`src/rtl/bus_resp_pkg.sv`:
```
// Shared types and defaults for the 68k bus responder: FSM states, select codes,
// default wait/timeout values and the select priority decoder.
package bus_resp_pkg;

    typedef enum logic [1:0] {
        ST_IDLE = 2'd0,
        ST_WAIT = 2'd1,
        ST_ACK  = 2'd2,
        ST_BERR = 2'd3
    } state_e;

    typedef enum logic [1:0] {
        SEL_NONE = 2'd0,
        SEL_ROM  = 2'd1,
        SEL_RAM  = 2'd2,
        SEL_IO   = 2'd3
    } sel_e;

    localparam int DEF_ROM_WAIT     = 2;
    localparam int DEF_RAM_WAIT     = 0;
    localparam int DEF_IO_WAIT      = 4;
    localparam int DEF_BERR_TIMEOUT = 64;
    localparam int DEF_CNT_W        = 8;

    // ROM wins over RAM, RAM wins over IO.
    function automatic sel_e decode_sel(input logic rom_cs_n,
                                        input logic ram_cs_n,
                                        input logic io_cs_n);
        sel_e sel;
        if (!rom_cs_n) begin
            sel = SEL_ROM;
        end else if (!ram_cs_n) begin
            sel = SEL_RAM;
        end else if (!io_cs_n) begin
            sel = SEL_IO;
        end else begin
            sel = SEL_NONE;
        end
        return sel;
    endfunction

endpackage

```
`src/rtl/bus_resp_if.sv`:
```
// CPU-side bus signals seen by the responder: strobe, decoded selects, IO ready
// and the DTACK/BERR termination outputs.
interface bus_resp_if;
    logic i_AS_n;
    logic i_ROM_CS_n;
    logic i_RAM_CS_n;
    logic i_IO_CS_n;
    logic i_IO_READY;
    logic o_DTACK_n;
    logic o_BERR_n;
    logic o_TIMEOUT;

    modport master (
        output i_AS_n, i_ROM_CS_n, i_RAM_CS_n, i_IO_CS_n, i_IO_READY,
        input  o_DTACK_n, o_BERR_n, o_TIMEOUT
    );

    modport slave (
        input  i_AS_n, i_ROM_CS_n, i_RAM_CS_n, i_IO_CS_n, i_IO_READY,
        output o_DTACK_n, o_BERR_n, o_TIMEOUT
    );
endinterface

```
`src/rtl/bus_resp_watchdog.sv`:
```
// Saturating bus-cycle timeout counter. o_expired flags that the edge now being
// evaluated is the one on which the count reaches TIMEOUT.
module bus_watchdog #(
    parameter int TIMEOUT = 64,
    parameter int CNT_W   = 8
) (
    input  logic i_CLK,
    input  logic i_RESET_n,
    input  logic i_start,
    input  logic i_run,
    input  logic i_clear,
    output logic o_expired
);
    localparam logic [CNT_W-1:0] LIMIT = CNT_W'(TIMEOUT);
    localparam logic [CNT_W-1:0] ONE   = CNT_W'(1);
    localparam logic [CNT_W-1:0] ZERO  = {CNT_W{1'b0}};
    localparam logic [CNT_W-1:0] MAX   = {CNT_W{1'b1}};

    logic [CNT_W-1:0] cnt_q;
    logic [CNT_W-1:0] cnt_d;

    // Next count: the start edge counts as edge 1, then one per running edge.
    always_comb begin
        cnt_d = cnt_q;
        if (i_clear) begin
            cnt_d = ZERO;
        end else if (i_start) begin
            cnt_d = ONE;
        end else if (i_run && (cnt_q != MAX)) begin
            cnt_d = cnt_q + ONE;
        end else begin
            cnt_d = cnt_q;
        end
        o_expired = (i_start || i_run) && !i_clear && (cnt_d >= LIMIT);
    end

    // Counter register.
    always_ff @(posedge i_CLK or negedge i_RESET_n) begin
        if (!i_RESET_n) begin
            cnt_q <= ZERO;
        end else begin
            cnt_q <= cnt_d;
        end
    end
endmodule

```
`src/rtl/bus_responder.sv`:
```
// 68k bus cycle terminator: per-select wait states then DTACK, watchdog BERR for
// cycles nobody terminates, abort when AS_n rises early.
module bus_responder
    import bus_resp_pkg::*;
#(
    parameter int ROM_WAIT     = DEF_ROM_WAIT,
    parameter int RAM_WAIT     = DEF_RAM_WAIT,
    parameter int IO_WAIT      = DEF_IO_WAIT,
    parameter int BERR_TIMEOUT = DEF_BERR_TIMEOUT,
    parameter int CNT_W        = DEF_CNT_W
) (
    input  logic       i_CLK,
    input  logic       i_RESET_n,
    bus_resp_if.slave  bus
);
    localparam logic [CNT_W-1:0] ROM_W = CNT_W'(ROM_WAIT);
    localparam logic [CNT_W-1:0] RAM_W = CNT_W'(RAM_WAIT);
    localparam logic [CNT_W-1:0] IO_W  = CNT_W'(IO_WAIT);
    localparam logic [CNT_W-1:0] ONE   = CNT_W'(1);
    localparam logic [CNT_W-1:0] ZERO  = {CNT_W{1'b0}};

    state_e           state_q, state_d;
    sel_e             sel_q, sel_d;
    logic [CNT_W-1:0] cnt_q, cnt_d;
    logic             dtack_n_q, dtack_n_d;
    logic             berr_n_q, berr_n_d;
    logic             timeout_q, timeout_d;

    sel_e             sel_now_s;
    logic [CNT_W-1:0] load_s;
    logic             ack_idle_s;
    logic             ack_wait_s;
    logic             wd_start_s;
    logic             wd_run_s;
    logic             wd_clear_s;
    logic             wd_expired_s;

    bus_watchdog #(
        .TIMEOUT (BERR_TIMEOUT),
        .CNT_W   (CNT_W)
    ) u_watchdog (
        .i_CLK     (i_CLK),
        .i_RESET_n (i_RESET_n),
        .i_start   (wd_start_s),
        .i_run     (wd_run_s),
        .i_clear   (wd_clear_s),
        .o_expired (wd_expired_s)
    );

    // Select decode and wait-count load value for a cycle starting this edge.
    always_comb begin
        sel_now_s = decode_sel(bus.i_ROM_CS_n, bus.i_RAM_CS_n, bus.i_IO_CS_n);
        case (sel_now_s)
            SEL_ROM: load_s = ROM_W;
            SEL_RAM: load_s = RAM_W;
            SEL_IO:  load_s = IO_W;
            default: load_s = ZERO;
        endcase
        // A zero wait acknowledges on edge 1 itself; IO still needs READY.
        ack_idle_s = (sel_now_s != SEL_NONE) && (load_s == ZERO) &&
                     ((sel_now_s != SEL_IO) || bus.i_IO_READY);
        // The count reaches zero on this edge (or already sits there).
        ack_wait_s = (sel_q != SEL_NONE) && (cnt_q <= ONE) &&
                     ((sel_q != SEL_IO) || bus.i_IO_READY);
    end

    // Next-state logic; DTACK is checked before the watchdog so it wins a tie.
    always_comb begin
        state_d    = state_q;
        sel_d      = sel_q;
        cnt_d      = cnt_q;
        wd_start_s = 1'b0;
        wd_run_s   = 1'b0;
        wd_clear_s = 1'b0;
        case (state_q)
            ST_IDLE: begin
                if (!bus.i_AS_n) begin
                    wd_start_s = 1'b1;
                    sel_d      = sel_now_s;
                    cnt_d      = load_s;
                    if (ack_idle_s) begin
                        state_d = ST_ACK;
                    end else if (wd_expired_s) begin
                        state_d = ST_BERR;
                    end else begin
                        state_d = ST_WAIT;
                    end
                end else begin
                    wd_clear_s = 1'b1;
                end
            end
            ST_WAIT: begin
                if (bus.i_AS_n) begin
                    state_d    = ST_IDLE;
                    wd_clear_s = 1'b1;
                end else begin
                    wd_run_s = 1'b1;
                    cnt_d    = (cnt_q == ZERO) ? ZERO : (cnt_q - ONE);
                    if (ack_wait_s) begin
                        state_d = ST_ACK;
                    end else if (wd_expired_s) begin
                        state_d = ST_BERR;
                    end else begin
                        state_d = ST_WAIT;
                    end
                end
            end
            ST_ACK, ST_BERR: begin
                if (bus.i_AS_n) begin
                    state_d    = ST_IDLE;
                    wd_clear_s = 1'b1;
                end else begin
                    state_d = state_q;
                end
            end
            default: begin
                state_d    = ST_IDLE;
                wd_clear_s = 1'b1;
            end
        endcase
        dtack_n_d = (state_d != ST_ACK);
        berr_n_d  = (state_d != ST_BERR);
        timeout_d = (state_d == ST_BERR) && (state_q != ST_BERR);
    end

    // State, cycle context and registered bus outputs.
    always_ff @(posedge i_CLK or negedge i_RESET_n) begin
        if (!i_RESET_n) begin
            state_q   <= ST_IDLE;
            sel_q     <= SEL_NONE;
            cnt_q     <= ZERO;
            dtack_n_q <= 1'b1;
            berr_n_q  <= 1'b1;
            timeout_q <= 1'b0;
        end else begin
            state_q   <= state_d;
            sel_q     <= sel_d;
            cnt_q     <= cnt_d;
            dtack_n_q <= dtack_n_d;
            berr_n_q  <= berr_n_d;
            timeout_q <= timeout_d;
        end
    end

    assign bus.o_DTACK_n = dtack_n_q;
    assign bus.o_BERR_n  = berr_n_q;
    assign bus.o_TIMEOUT = timeout_q;
endmodule

```
`src/flat_wrapper.sv`:
```
// flat-port wrapper written by rule: the top's interface ports become plain ports
module bus_responder_flat import bus_resp_pkg::*;
#(
    parameter int ROM_WAIT     = DEF_ROM_WAIT,
    parameter int RAM_WAIT     = DEF_RAM_WAIT,
    parameter int IO_WAIT      = DEF_IO_WAIT,
    parameter int BERR_TIMEOUT = DEF_BERR_TIMEOUT,
    parameter int CNT_W        = DEF_CNT_W
)
  (i_CLK, i_RESET_n, bus_i_AS_n, bus_i_ROM_CS_n, bus_i_RAM_CS_n, bus_i_IO_CS_n, bus_i_IO_READY, bus_o_DTACK_n, bus_o_BERR_n, bus_o_TIMEOUT);
  bus_resp_if bus_i ();
  input  logic i_CLK;
  input  logic i_RESET_n;
  input wire logic [$bits(bus_i.i_AS_n)-1:0] bus_i_AS_n;
  input wire logic [$bits(bus_i.i_ROM_CS_n)-1:0] bus_i_ROM_CS_n;
  input wire logic [$bits(bus_i.i_RAM_CS_n)-1:0] bus_i_RAM_CS_n;
  input wire logic [$bits(bus_i.i_IO_CS_n)-1:0] bus_i_IO_CS_n;
  input wire logic [$bits(bus_i.i_IO_READY)-1:0] bus_i_IO_READY;
  output wire logic [$bits(bus_i.o_DTACK_n)-1:0] bus_o_DTACK_n;
  output wire logic [$bits(bus_i.o_BERR_n)-1:0] bus_o_BERR_n;
  output wire logic [$bits(bus_i.o_TIMEOUT)-1:0] bus_o_TIMEOUT;
  assign bus_i.i_AS_n = bus_i_AS_n;
  assign bus_i.i_ROM_CS_n = bus_i_ROM_CS_n;
  assign bus_i.i_RAM_CS_n = bus_i_RAM_CS_n;
  assign bus_i.i_IO_CS_n = bus_i_IO_CS_n;
  assign bus_i.i_IO_READY = bus_i_IO_READY;
  assign bus_o_DTACK_n = bus_i.o_DTACK_n;
  assign bus_o_BERR_n = bus_i.o_BERR_n;
  assign bus_o_TIMEOUT = bus_i.o_TIMEOUT;
  bus_responder #(.ROM_WAIT(ROM_WAIT), .RAM_WAIT(RAM_WAIT), .IO_WAIT(IO_WAIT), .BERR_TIMEOUT(BERR_TIMEOUT), .CNT_W(CNT_W)) u_core (.i_CLK(i_CLK), .i_RESET_n(i_RESET_n), .bus(bus_i));
endmodule
```
`config.mk`:
```
export PLATFORM = asap7
export DESIGN_NAME = bus_responder_flat
export DESIGN_NICKNAME = d
export VERILOG_FILES = /design/src/rtl/bus_resp_pkg.sv /design/src/rtl/bus_resp_if.sv /design/src/rtl/bus_resp_watchdog.sv /design/src/rtl/bus_responder.sv /design/src/flat_wrapper.sv
export SDC_FILE = /design/constraint.sdc
export NUM_CORES = 1
export LEC_CHECK = 0
export ABC_AREA = 0
export BUFFER_PORTS_ARGS = -buffer_cell BUFx3_ASAP7_75t_R
export CORE_MARGIN = 1
export CORE_UTILIZATION = 35
export CORNER = TC
export DETAILED_ROUTE_END_ITERATION = 10
export PLACE_DENSITY = 0.54
export SLEW_MARGIN = 0
export SYNTH_ARGS = -nofsm -noshare
export SYNTH_HDL_FRONTEND = slang
export SYNTH_SLANG_ARGS = --single-unit
export TNS_END_PERCENT = 5
```
`constraint.sdc`:
```
# times in ps, capacitances in fF
create_clock -name i_CLK -period 365 [get_ports i_CLK]
set_input_delay 18.25 -clock i_CLK [delete_from_list [all_inputs] [get_ports i_CLK]]
set_output_delay 18.25 -clock i_CLK [all_outputs]
set_load 0.5 [all_outputs]
```
==> run summary, run 1 <==
Pleak -> 14.97 nW
Rel. slew slack -> 67.46%
Final Hold Vio Count -> 0
post-CTS setup buffers -> 0
Die ar. -> 90.74 µm²
FFs w/ async S/R, synth -> 100.0%
M4 wire len -> 27 µm
Seq/Total Area, Yosys -> 43.97%
crit path from -> u_core.state_q[1]$_DFF_PN0_
synth warn -> 1
row count -> 27
RR Endpoint -> u_core.cnt_q[6]$_DFFE_PN0P_
reg2reg start -> u_core.state_q[1]$_DFF_PN0_
worst path required time -> 394 ps
Design Area, Final -> 23.79 µm²
Fmax -> 3548 MHz
R2R Setup Slk -> 83 ps
Longest Clk Path Bufs -> 2
CP max stage delay -> 92 ps
M2 WL -> 146 µm
final core utilization -> 43.80%
Clock Tree Root -> BUFx2
first-pass detailed-route iteration total -> 4
first-pass GRT wire length -> 620 µm
Period Utilization, post-route -> 77.22%
Hold Crit Class -> in -> async
Post-route DRC -> 0
FF-to-FF path depth -> 4
clk_skew -> 4.279 ps
CTS Buf Count -> 3
#FFs+latches synth -> 23
Max Slew Vio Count -> 0
CTS tree -> built
Initial DRC Count -> 21
Synth Flop Type -> DFFASRHQNx1
Avg Cell Area, Syn -> 0.1447 µm²
Synth Instances -> 137
VDD IR-drop max -> 0.001924 V
layout cell share with drive strength beyond 1 -> 26.55%
kind of critical path -> reg -> reg
H-tree depth -> 1
CTS hold repair buffers -> 7
WP data arrival -> 311 ps
TritonCTS Sinks -> 23
WL/cell -> 1.563 µm
largest net degree at the start of global routing -> 24
grt total ovfl -> 0
CP endpoint kind -> flip-flop
post-CTS sizing -> 0
Core Area -> 54.33 µm²
port bufs -> 9
max cap viols -> 0
Synth Cell Area -> 19.83 µm²
endpoints failing setup -> 0
Detail Placement HPWL -> 265.3 µm
Clk pin slew, worst setup/hold paths -> 39 ps
Area Overhead vs Synth -> 20.00%
Worst Path Max Fanout -> 10
Yosys cell types -> 29
synth top area cells -> DFFASRHQNx1 44%, OR3x1 4.9%, NAND2x1 4.4%
fin nets -> 185
Total Neg Setup Slack -> 0 ps
die height -> 9.526 µm
Initial Util -> 36.50%
Final min period -> 281.9 ps
vias in the first global route -> 1324
most frequent cell after synthesis -> DFFASRHQNx1
RSZ-0062 raised after global routing -> no
I/O pin cnt -> 10
Yosys top cell area share -> 43.97%
crit path launch type -> flip-flop
outcome -> finished, final reports clean
Clk Latency, worst-skew pair -> 49 ps
chip width -> 9.526 µm
Antenna Violating Nets Remaining -> 0
PwrDens -> 11950 mW/mm²
via/cell ratio -> 6.411
# fillers -> 287
RePlAce Congestion -> 0.5419
M3 wire len -> 183 µm
Commonest cells post-synth -> 23 x DFFASRHQNx1, 12 x INVx1, 11 x OR3x1, 10 x NAND2x1, 9 x AO21x1
Antenna diodes -> 0
top cell type by total area after synthesis -> DFFASRHQNx1
slowest CP cell -> DFFASRHQNx1
Post-Place Cell Area -> 22.99 µm²
Vias -> 1481
final wirelength -> 361 µm
slew of the pin with the lowest slew margin -> 104.1 ps
worst-path cell chain -> INVx1 -> OR3x1 -> OR4x1 -> AOI22x1
GRT Total Usage -> 5.323%
-- metal layers --
metal / part of all wire, % / global-route usage, % / up-vias
M7: 0 / 0 / -
M6: 0 / 0 / 0
M4: 7.5 / 1.424 / 3
M1: - / - / 558
M2: 40 / 12.58 / 853
M3: 51 / 10.37 / 67
M5: 1.1 / 1.536 / 0
-- flip-flops by register name, summed over array words and instances (netlist names) --
signal,count
u_core.bus.o_DTACK_n,1
u_core.bus.o_BERR_n,1
u_core.state_q,2
u_core.cnt_q,8
u_core.sel_q,2
u_core.u_watchdog.cnt_q,8
u_core.bus.o_TIMEOUT,1
-- power by group --
group | total (mW) | leakage (nW) | internal, mW | switching (mW)
Clock | 0.0335 | 0.273 | 0.0112 | 0.0223
Sequential | 0.109 | 3.61 | 0.0821 | 0.0271
Combinational | 0.142 | 11.1 | 0.0664 | 0.0752
Total | 0.284 | 15.0 | 0.160 | 0.125
-- placed cells by master (no fill, tap or decap), drive strengths merged, types with 2 or more instances in the layout --
master / instances
AO32: 3
AND5: 2
AOI21: 4
BUF: 21
OR4: 5
NOR2: 8
OAI21: 7
AOI22: 2
NAND2: 10
AND4: 4
AO21: 9
OR2: 2
AND3: 5
AND2: 7
TIEHI: 23
OA211: 7
OA21: 3
AOI211: 2
OR3: 11
INV: 13
DFFASRHQN: 23
AO211: 2
OR5: 2
-- worst max-delay path by stage --
stage          cells past startpoint  slack [ps]                     endpoint
2_1_floorplan                      4         106  u_core.state_q[1]$_DFF_PN0_
3_3_place_gp                       4          93  u_core.cnt_q[6]$_DFFE_PN0P_
3_5_place_dp                       4          88  u_core.cnt_q[6]$_DFFE_PN0P_
4_1_cts                            4          84  u_core.cnt_q[6]$_DFFE_PN0P_
5_1_grt                            4          68  u_core.cnt_q[6]$_DFFE_PN0P_
6_report                           4          83  u_core.cnt_q[6]$_DFFE_PN0P_
-- cell type report --
type | instances | area (µm²) | area share, %
tie cells | 23 | 1.006 | 4.228
well taps | 54 | 1.575 | 6.618
repair buffers | 17 | 1.385 | 5.821
clock buffers | 4 | 0.2916 | 1.225
inverters | 13 | 0.5832 | 2.451
multi-input cells | 97 | 10.24 | 43.01
flip-flops and latches | 23 | 8.719 | 36.64
-- worst max-delay path: cells and delay by family, from the launching register on --
kind / cells / cell delay, ps
flops: 1 / 92
compound gates: 1 / 18
simple gates: 2 / 107
buf+inv: 1 / 43
-- metrics by stage --
step / worst slack, ps / cells / power, mW / hold slack (ps)
final: 83.13 / 231 / 0.2844 / 7.995
after global routing: 68.19 / 231 / 0.2975 / 8.259
after CTS: 83.99 / 231 / 0.2842 / 8.536
after detailed placement: 87.53 / 220 / 0.2498 / 28.75
after global placement: 93.22 / 220 / 0.2489 / 28.04
after floorplan: 106.0 / 159 / 0.2285 / -8.418
-- cells by family after synthesis --
kind of cell / after synthesis / share of synthesized area, %
DFF: 23 / 43.97
other: 1 / 0.2206
and+or+nand+nor: 56 / 26.25
AOI/OAI and AO/OA: 41 / 25.37
buffers and inverters: 16 / 4.191
(Power assumes the default switching activity.)
==> inputs of run 2 (changes only) <==
Clock period 365 ps to 270 ps, I/O delays scaled along.
==> run summary, run 2 (synthesized netlist as in run 1, its figures left out) <==
RePlAce Congestion -> 0.5786 (was 0.5419)
Clk pin slew, worst setup/hold paths -> 45 ps (was 39 ps)
Worst Path Max Fanout -> 5 (was 10)
first-pass detailed-route iteration total -> 2 (was 4)
Pleak -> 17.12 nW (was 14.97 nW)
dpl cells -> 232 (was 220)
Antenna diodes -> 0 (unchanged)
Initial DRC Count -> 55 (was 21)
Hold Path Origin -> bus_i_IO_CS_n
hold path cells -> 5
Hold Crit Class -> in -> reg (was in -> async)
VDD IR-drop max -> 0.003110 V (was 0.001924 V)
WP data arrival -> 296 ps (was 311 ps)
fin nets -> 200 (was 185)
final wirelength -> 373 µm (was 361 µm)
Logic pwr share -> 55.4% (was 49.8%)
Power Internal -> 0.2345 mW (was 0.1597 mW)
Max Slew Vio Count -> 0 (unchanged)
largest net degree at the start of global routing -> 24 (unchanged)
CTS tree -> built (unchanged)
endpoints failing setup -> 0 (unchanged)
PwrDens -> 16360 mW/mm² (was 11950 mW/mm²)
Setup WS post-layout -> 13.22 ps (was 83.13 ps)
Post-route DRC -> 0 (unchanged)
crit path from -> u_core.u_watchdog.cnt_q[4]$_DFF_PN0_ (was u_core.state_q[1]$_DFF_PN0_)
slew of the pin with the lowest slew margin -> 102.9 ps (was 104.1 ps)
M2 WL -> 153 µm (was 146 µm)
Die ar. -> 90.74 µm² (unchanged)
FF-to-FF path depth -> 4 (unchanged)
switching share of power -> 42.84% (was 43.84%)
worst-path cell chain -> OR5x1 -> OR5x1 -> AO211x2 -> NAND2x1 (was INVx1 -> OR3x1 -> OR4x1 -> AOI22x1)
Design Area, Final -> 25.08 µm² (was 23.79 µm²)
count of non-filler cells in the finished layout -> 246 (was 231)
R2R Setup Slk -> 13 ps (was 83 ps)
Total Neg Setup Slack -> 0 ps (unchanged)
Vias -> 1491 (was 1481)
M4 wire len -> 28 µm (was 27 µm)
crit path launch type -> flip-flop (unchanged)
Flop pwr share -> 33.0% (was 38.4%)
Clk Latency, worst-skew pair -> 51 ps (was 49 ps)
RSZ-0062 raised after global routing -> no (unchanged)
GRT Total Usage -> 5.428% (was 5.323%)
Period Utilization, post-route -> 95.10% (was 77.22%)
CP endpoint kind -> flip-flop (unchanged)
die height -> 9.526 µm (unchanged)
first-pass GRT wire length -> 638 µm (was 620 µm)
Final Hold Vio Count -> 0 (unchanged)
kind of critical path -> reg -> reg (unchanged)
Clock Tree Root -> BUFx2 (unchanged)
max cap viols -> 0 (unchanged)
Longest Clk Path Bufs -> 2 (unchanged)
Largest regs -> u_core.cnt_q x8, u_core.u_watchdog.cnt_q x8 (unchanged)
grt total ovfl -> 0 (unchanged)
CTS Buf Count -> 3 (unchanged)
clk_skew -> 5.988 ps (was 4.279 ps)
Hold EP -> u_core.sel_q[1]$_DFFE_PN0P_
RR Endpoint -> u_core.state_q[1]$_DFF_PN0_ (was u_core.cnt_q[6]$_DFFE_PN0P_)
Initial Util -> 36.50% (unchanged)
reg2reg start -> u_core.u_watchdog.cnt_q[4]$_DFF_PN0_ (was u_core.state_q[1]$_DFF_PN0_)
Area Overhead vs Synth -> 26.47% (was 20.00%)
M3 wire len -> 188 µm (was 183 µm)
vias in the first global route -> 1396 (was 1324)
post-CTS sizing -> 0 (unchanged)
Worst Hold Slack -> 2.907 ps (was 7.995 ps)
Sw Pwr -> 0.1758 mW (was 0.1247 mW)
Final min period -> 256.8 ps (was 281.9 ps)
H-tree depth -> 1 (unchanged)
I/O pin cnt -> 10 (unchanged)
Top cell by count, worst path -> OR5x1
final core utilization -> 46.16% (was 43.80%)
Place WS -> 14.19 ps (was 87.53 ps)
Detail Placement HPWL -> 281.4 µm (was 265.3 µm)
power share of the clock group -> 11.5% (was 11.8%)
via/cell ratio -> 6.061 (was 6.411)
Core Area -> 54.33 µm² (unchanged)
TritonCTS Sinks -> 23 (unchanged)
Fmax -> 3894 MHz (was 3548 MHz)
outcome -> finished, final reports clean (unchanged)
port bufs -> 9 (unchanged)
commonest non-fill, non-tap cells in the layout -> 23 x DFFASRHQNx1, 23 x TIEHIx1, 22 x BUFx3 (was 23 x DFFASRHQNx1, 23 x TIEHIx1, 12 x INVx1)
worst path required time -> 309 ps (was 394 ps)
Final Power -> 0.4103 mW (was 0.2844 mW)
Antenna Violating Nets Remaining -> 0 (unchanged)
Rel. slew slack -> 67.84% (was 67.46%)
row count -> 27 (unchanged)
slowest CP cell -> DFFASRHQNx1 (unchanged)
CP max stage delay -> 72 ps (was 92 ps)
Post-Place Cell Area -> 24.04 µm² (was 22.99 µm²)
chip width -> 9.526 µm (unchanged)
layout cell share with drive strength beyond 1 -> 32.29% (was 26.55%)
WL/cell -> 1.516 µm (was 1.563 µm)
-- run 2: area by class of cell --
class,count,area (µm²)
inverter,13,0.5832
fill,295,29.25
timing repair buffer,32,2.654
multi-input combinational,97,10.24
clock buffer,3,0.2187
tap,54,1.575
clock inverter,1,0.08748
tie,23,1.006
sequential,23,8.719
-- run 2: repair_timing --
item	in CTS	in global routing
setup buffers	0	0
setup endpoints to repair	0	0
hold buffers	10	0
hold endpoints to repair	30	0
-- run 2: worst max path at each step --
stage / endpoint
3_5_place_dp: u_core.state_q[1]$_DFF_PN0_
3_3_place_gp: u_core.state_q[1]$_DFF_PN0_
4_1_cts: u_core.state_q[1]$_DFF_PN0_
5_1_grt: u_core.state_q[1]$_DFF_PN0_
2_1_floorplan: u_core.state_q[1]$_DFF_PN0_
6_report: u_core.state_q[1]$_DFF_PN0_
-- run 2: worst max-delay path, delay by kind of cell, from the launching register on --
family | cells | cell delay, ps
AOI/OAI and AO/OA | 1 | 33
DFF | 1 | 72
and+or+nand+nor | 3 | 140
-- run 2: power groups by stage --
stage / sequential (mW) / combinational [mW] / clock [mW]
floorplan: 0.142 / 0.167 / 0
global placement: 0.139 / 0.223 / 0
detailed placement: 0.139 / 0.223 / 0
CTS: 0.136 / 0.227 / 0.0490
global route: 0.138 / 0.239 / 0.0513
finish: 0.136 / 0.228 / 0.0472
-- run 2: metal layers --
layer / vias to the layer above / share of wire (%) / track usage, %
M7: - / 0 / 0
M6: 0 / 0 / 0
M5: 0 / 0.80 / 1.104
M4: 3 / 7.5 / 1.240
M3: 53 / 50 / 11.08
M2: 847 / 41 / 12.83
M1: 588 / - / -
==> inputs of run 3 (changes only) <==
Settings changed: HOLD_SLACK_MARGIN set to 3.0, SKIP_LAST_GASP set to 1.
==> run summary, run 3 (synthesized netlist as in run 1, its figures left out) <==
Hold Crit Class -> in -> reg (unchanged)
worst path required time -> 309 ps (about the same)
fin nets -> 202 (was 200)
Total Neg Setup Slack -> 0 ps (unchanged)
Final Power -> 0.4151 mW (was 0.4103 mW)
grt total ovfl -> 0 (unchanged)
Rel. slew slack -> 67.55% (was 67.84%)
Initial DRC Count -> 60 (was 55)
crit path launch type -> flip-flop (unchanged)
Antenna Violating Nets Remaining -> 0 (unchanged)
Clk Latency, worst-skew pair -> 50 ps (was 51 ps)
CTS Buf Count -> 3 (unchanged)
max cap viols -> 0 (unchanged)
Vias -> 1493 (was 1491)
CTS tree -> built (unchanged)
Clock Tree Root -> BUFx2 (unchanged)
# fillers -> 293 (was 295)
Die ar. -> 90.74 µm² (unchanged)
first-pass GRT wire length -> 643 µm (was 638 µm)
M3 wire len -> 194 µm (was 188 µm)
CP max stage delay -> 72 ps (about the same)
Top cell by count, worst path -> OR5x1 (unchanged)
via/cell ratio -> 6.020 (was 6.061)
H-tree depth -> 1 (unchanged)
row count -> 27 (unchanged)
I/O pin cnt -> 10 (unchanged)
M2 WL -> 152 µm (was 153 µm)
Sw Pwr -> 0.1769 mW (was 0.1758 mW)
largest net degree at the start of global routing -> 24 (unchanged)
first-pass detailed-route iteration total -> 3 (was 2)
Fmax -> 3871 MHz (was 3894 MHz)
Power Internal -> 0.2382 mW (was 0.2345 mW)
WL/cell -> 1.524 µm (was 1.516 µm)
WP data arrival -> 297 ps (was 296 ps)
die height -> 9.526 µm (unchanged)
port bufs -> 9 (unchanged)
final wirelength -> 378 µm (was 373 µm)
Largest regs -> u_core.cnt_q x8, u_core.u_watchdog.cnt_q x8 (unchanged)
kind of critical path -> reg -> reg (unchanged)
outcome -> finished, final reports clean (unchanged)
worst-path cell chain -> OR5x1 -> OR5x1 -> AO211x2 -> NAND2x1 (unchanged)
Flop pwr share -> 32.7% (was 33.0%)
FF-to-FF path depth -> 4 (unchanged)
Initial Util -> 36.50% (unchanged)
Final min period -> 258.3 ps (was 256.8 ps)
RSZ-0062 raised after global routing -> no (unchanged)
hold path cells -> 4 (was 5)
Core Area -> 54.33 µm² (unchanged)
slowest CP cell -> DFFASRHQNx1 (unchanged)
post-CTS setup buffers -> 0 (unchanged)
VDD IR-drop max -> 0.003109 V (was 0.003110 V)
CP endpoint kind -> flip-flop (unchanged)
layout cell share with drive strength beyond 1 -> 32.99% (was 32.29%)
Period Utilization, post-route -> 95.68% (was 95.10%)
switching share of power -> 42.62% (was 42.84%)
Detail Placement HPWL -> 281.4 µm (unchanged)
RePlAce Congestion -> 0.5786 (unchanged)
Clk pin slew, worst setup/hold paths -> 46 ps (was 45 ps)
GRT Total Usage -> 5.477% (was 5.428%)
Post-route DRC -> 0 (unchanged)
Final Hold Vio Count -> 0 (unchanged)
Longest Clk Path Bufs -> 2 (unchanged)
commonest non-fill, non-tap cells in the layout -> 23 x DFFASRHQNx1, 23 x TIEHIx1, 22 x BUFx3 (unchanged)
Antenna diodes -> 0 (unchanged)
Pleak -> 17.28 nW (was 17.12 nW)
endpoints failing setup -> 0 (unchanged)
Worst Path Max Fanout -> 5 (unchanged)
chip width -> 9.526 µm (unchanged)
slew of the pin with the lowest slew margin -> 103.8 ps (was 102.9 ps)
power share of the clock group -> 11.3% (was 11.5%)
Area Overhead vs Synth -> 27.20% (was 26.47%)
vias in the first global route -> 1410 (was 1396)
clk_skew -> 5.506 ps (was 5.988 ps)
PwrDens -> 16460 mW/mm² (was 16360 mW/mm²)
TritonCTS Sinks -> 23 (unchanged)
M4 wire len -> 28 µm (unchanged)
post-CTS sizing -> 0 (unchanged)
Logic pwr share -> 56.0% (was 55.4%)
Max Slew Vio Count -> 0 (unchanged)
[run 3: routing by layer]
metal	part of all wire [%]	track usage, %
M2	40	12.83
M3	51	11.29
M4	7.4	1.240
M5	0.79	1.104
M6	0	0
M7	0	0
[run 3: metrics by stage]
| step | area (µm²) | worst slack [ps] | hold WS, ps | util [%] | instances |
|---|---|---|---|---|---|
| 3_3_place_gp | 24.04 | 15.58 | 22.82 | 44.26 | 232 |
| 3_5_place_dp | 24.04 | 14.19 | 23.65 | 44.26 | 232 |
| 2_1_floorplan | 20.79 | 11.01 | -13.17 | - | 159 |
| 5_1_grt | 25.22 | 1.254 | 9.426 | 46.43 | 248 |
| 6_report | 25.22 | 11.66 | 8.012 | 46.43 | 248 |
| 4_1_cts | 25.22 | 12.35 | 7.601 | 46.43 | 248 |
[run 3: what timing repair did]
action / in CTS / in global routing
endpoints found under the hold margin: 30 / 0
hold buffers: 12 / 0
setup endpoints to repair: 0 / 0
[run 3: power by group through the flow]
stage / Clock [mW] / Combinational (mW) / Sequential (mW)
final: 0.0471 / 0.232 / 0.136
after global routing: 0.0513 / 0.244 / 0.138
after CTS: 0.0490 / 0.232 / 0.136
after detailed placement: 0 / 0.223 / 0.139
after global placement: 0 / 0.223 / 0.139
after floorplan: 0 / 0.167 / 0.142
[run 3: worst paths after layout]
path / from / to / slack (ps)
max: u_core.u_watchdog.cnt_q[4]$_DFF_PN0_ / u_core.state_q[1]$_DFF_PN0_ / 12
min: bus_i_AS_n / u_core.bus.o_DTACK_n$_DFF_PN1_ / 8
max reg2reg: u_core.u_watchdog.cnt_q[4]$_DFF_PN0_ / u_core.state_q[1]$_DFF_PN0_ / 12
min reg2reg: u_core.cnt_q[7]$_DFFE_PN0P_ / u_core.cnt_q[7]$_DFFE_PN0P_ / 59
max in group asynchronous: i_RESET_n / u_core.bus.o_DTACK_n$_DFF_PN1_ / 203
min in group asynchronous: i_RESET_n / u_core.sel_q[1]$_DFFE_PN0P_ / 15
[run 3: worst max-delay path: cells and delay by family (launching register included)]
family	cells	cell delay [ps]
and+or+nand+nor	3	140
AOI/OAI and AO/OA	1	33
DFF	1	72
[run 3: cell type report]
class	instances	area, µm²	share of cell area (%)
multi-input cells	97	10.24	40.58
flip-flops and latches	23	8.719	34.57
repair buffers	34	2.799	11.10
well taps	54	1.575	6.243
tie cells	23	1.006	3.988
inverters	13	0.5832	2.312
clock buffers	3	0.2187	0.8671
clock inverters	1	0.08748	0.3468
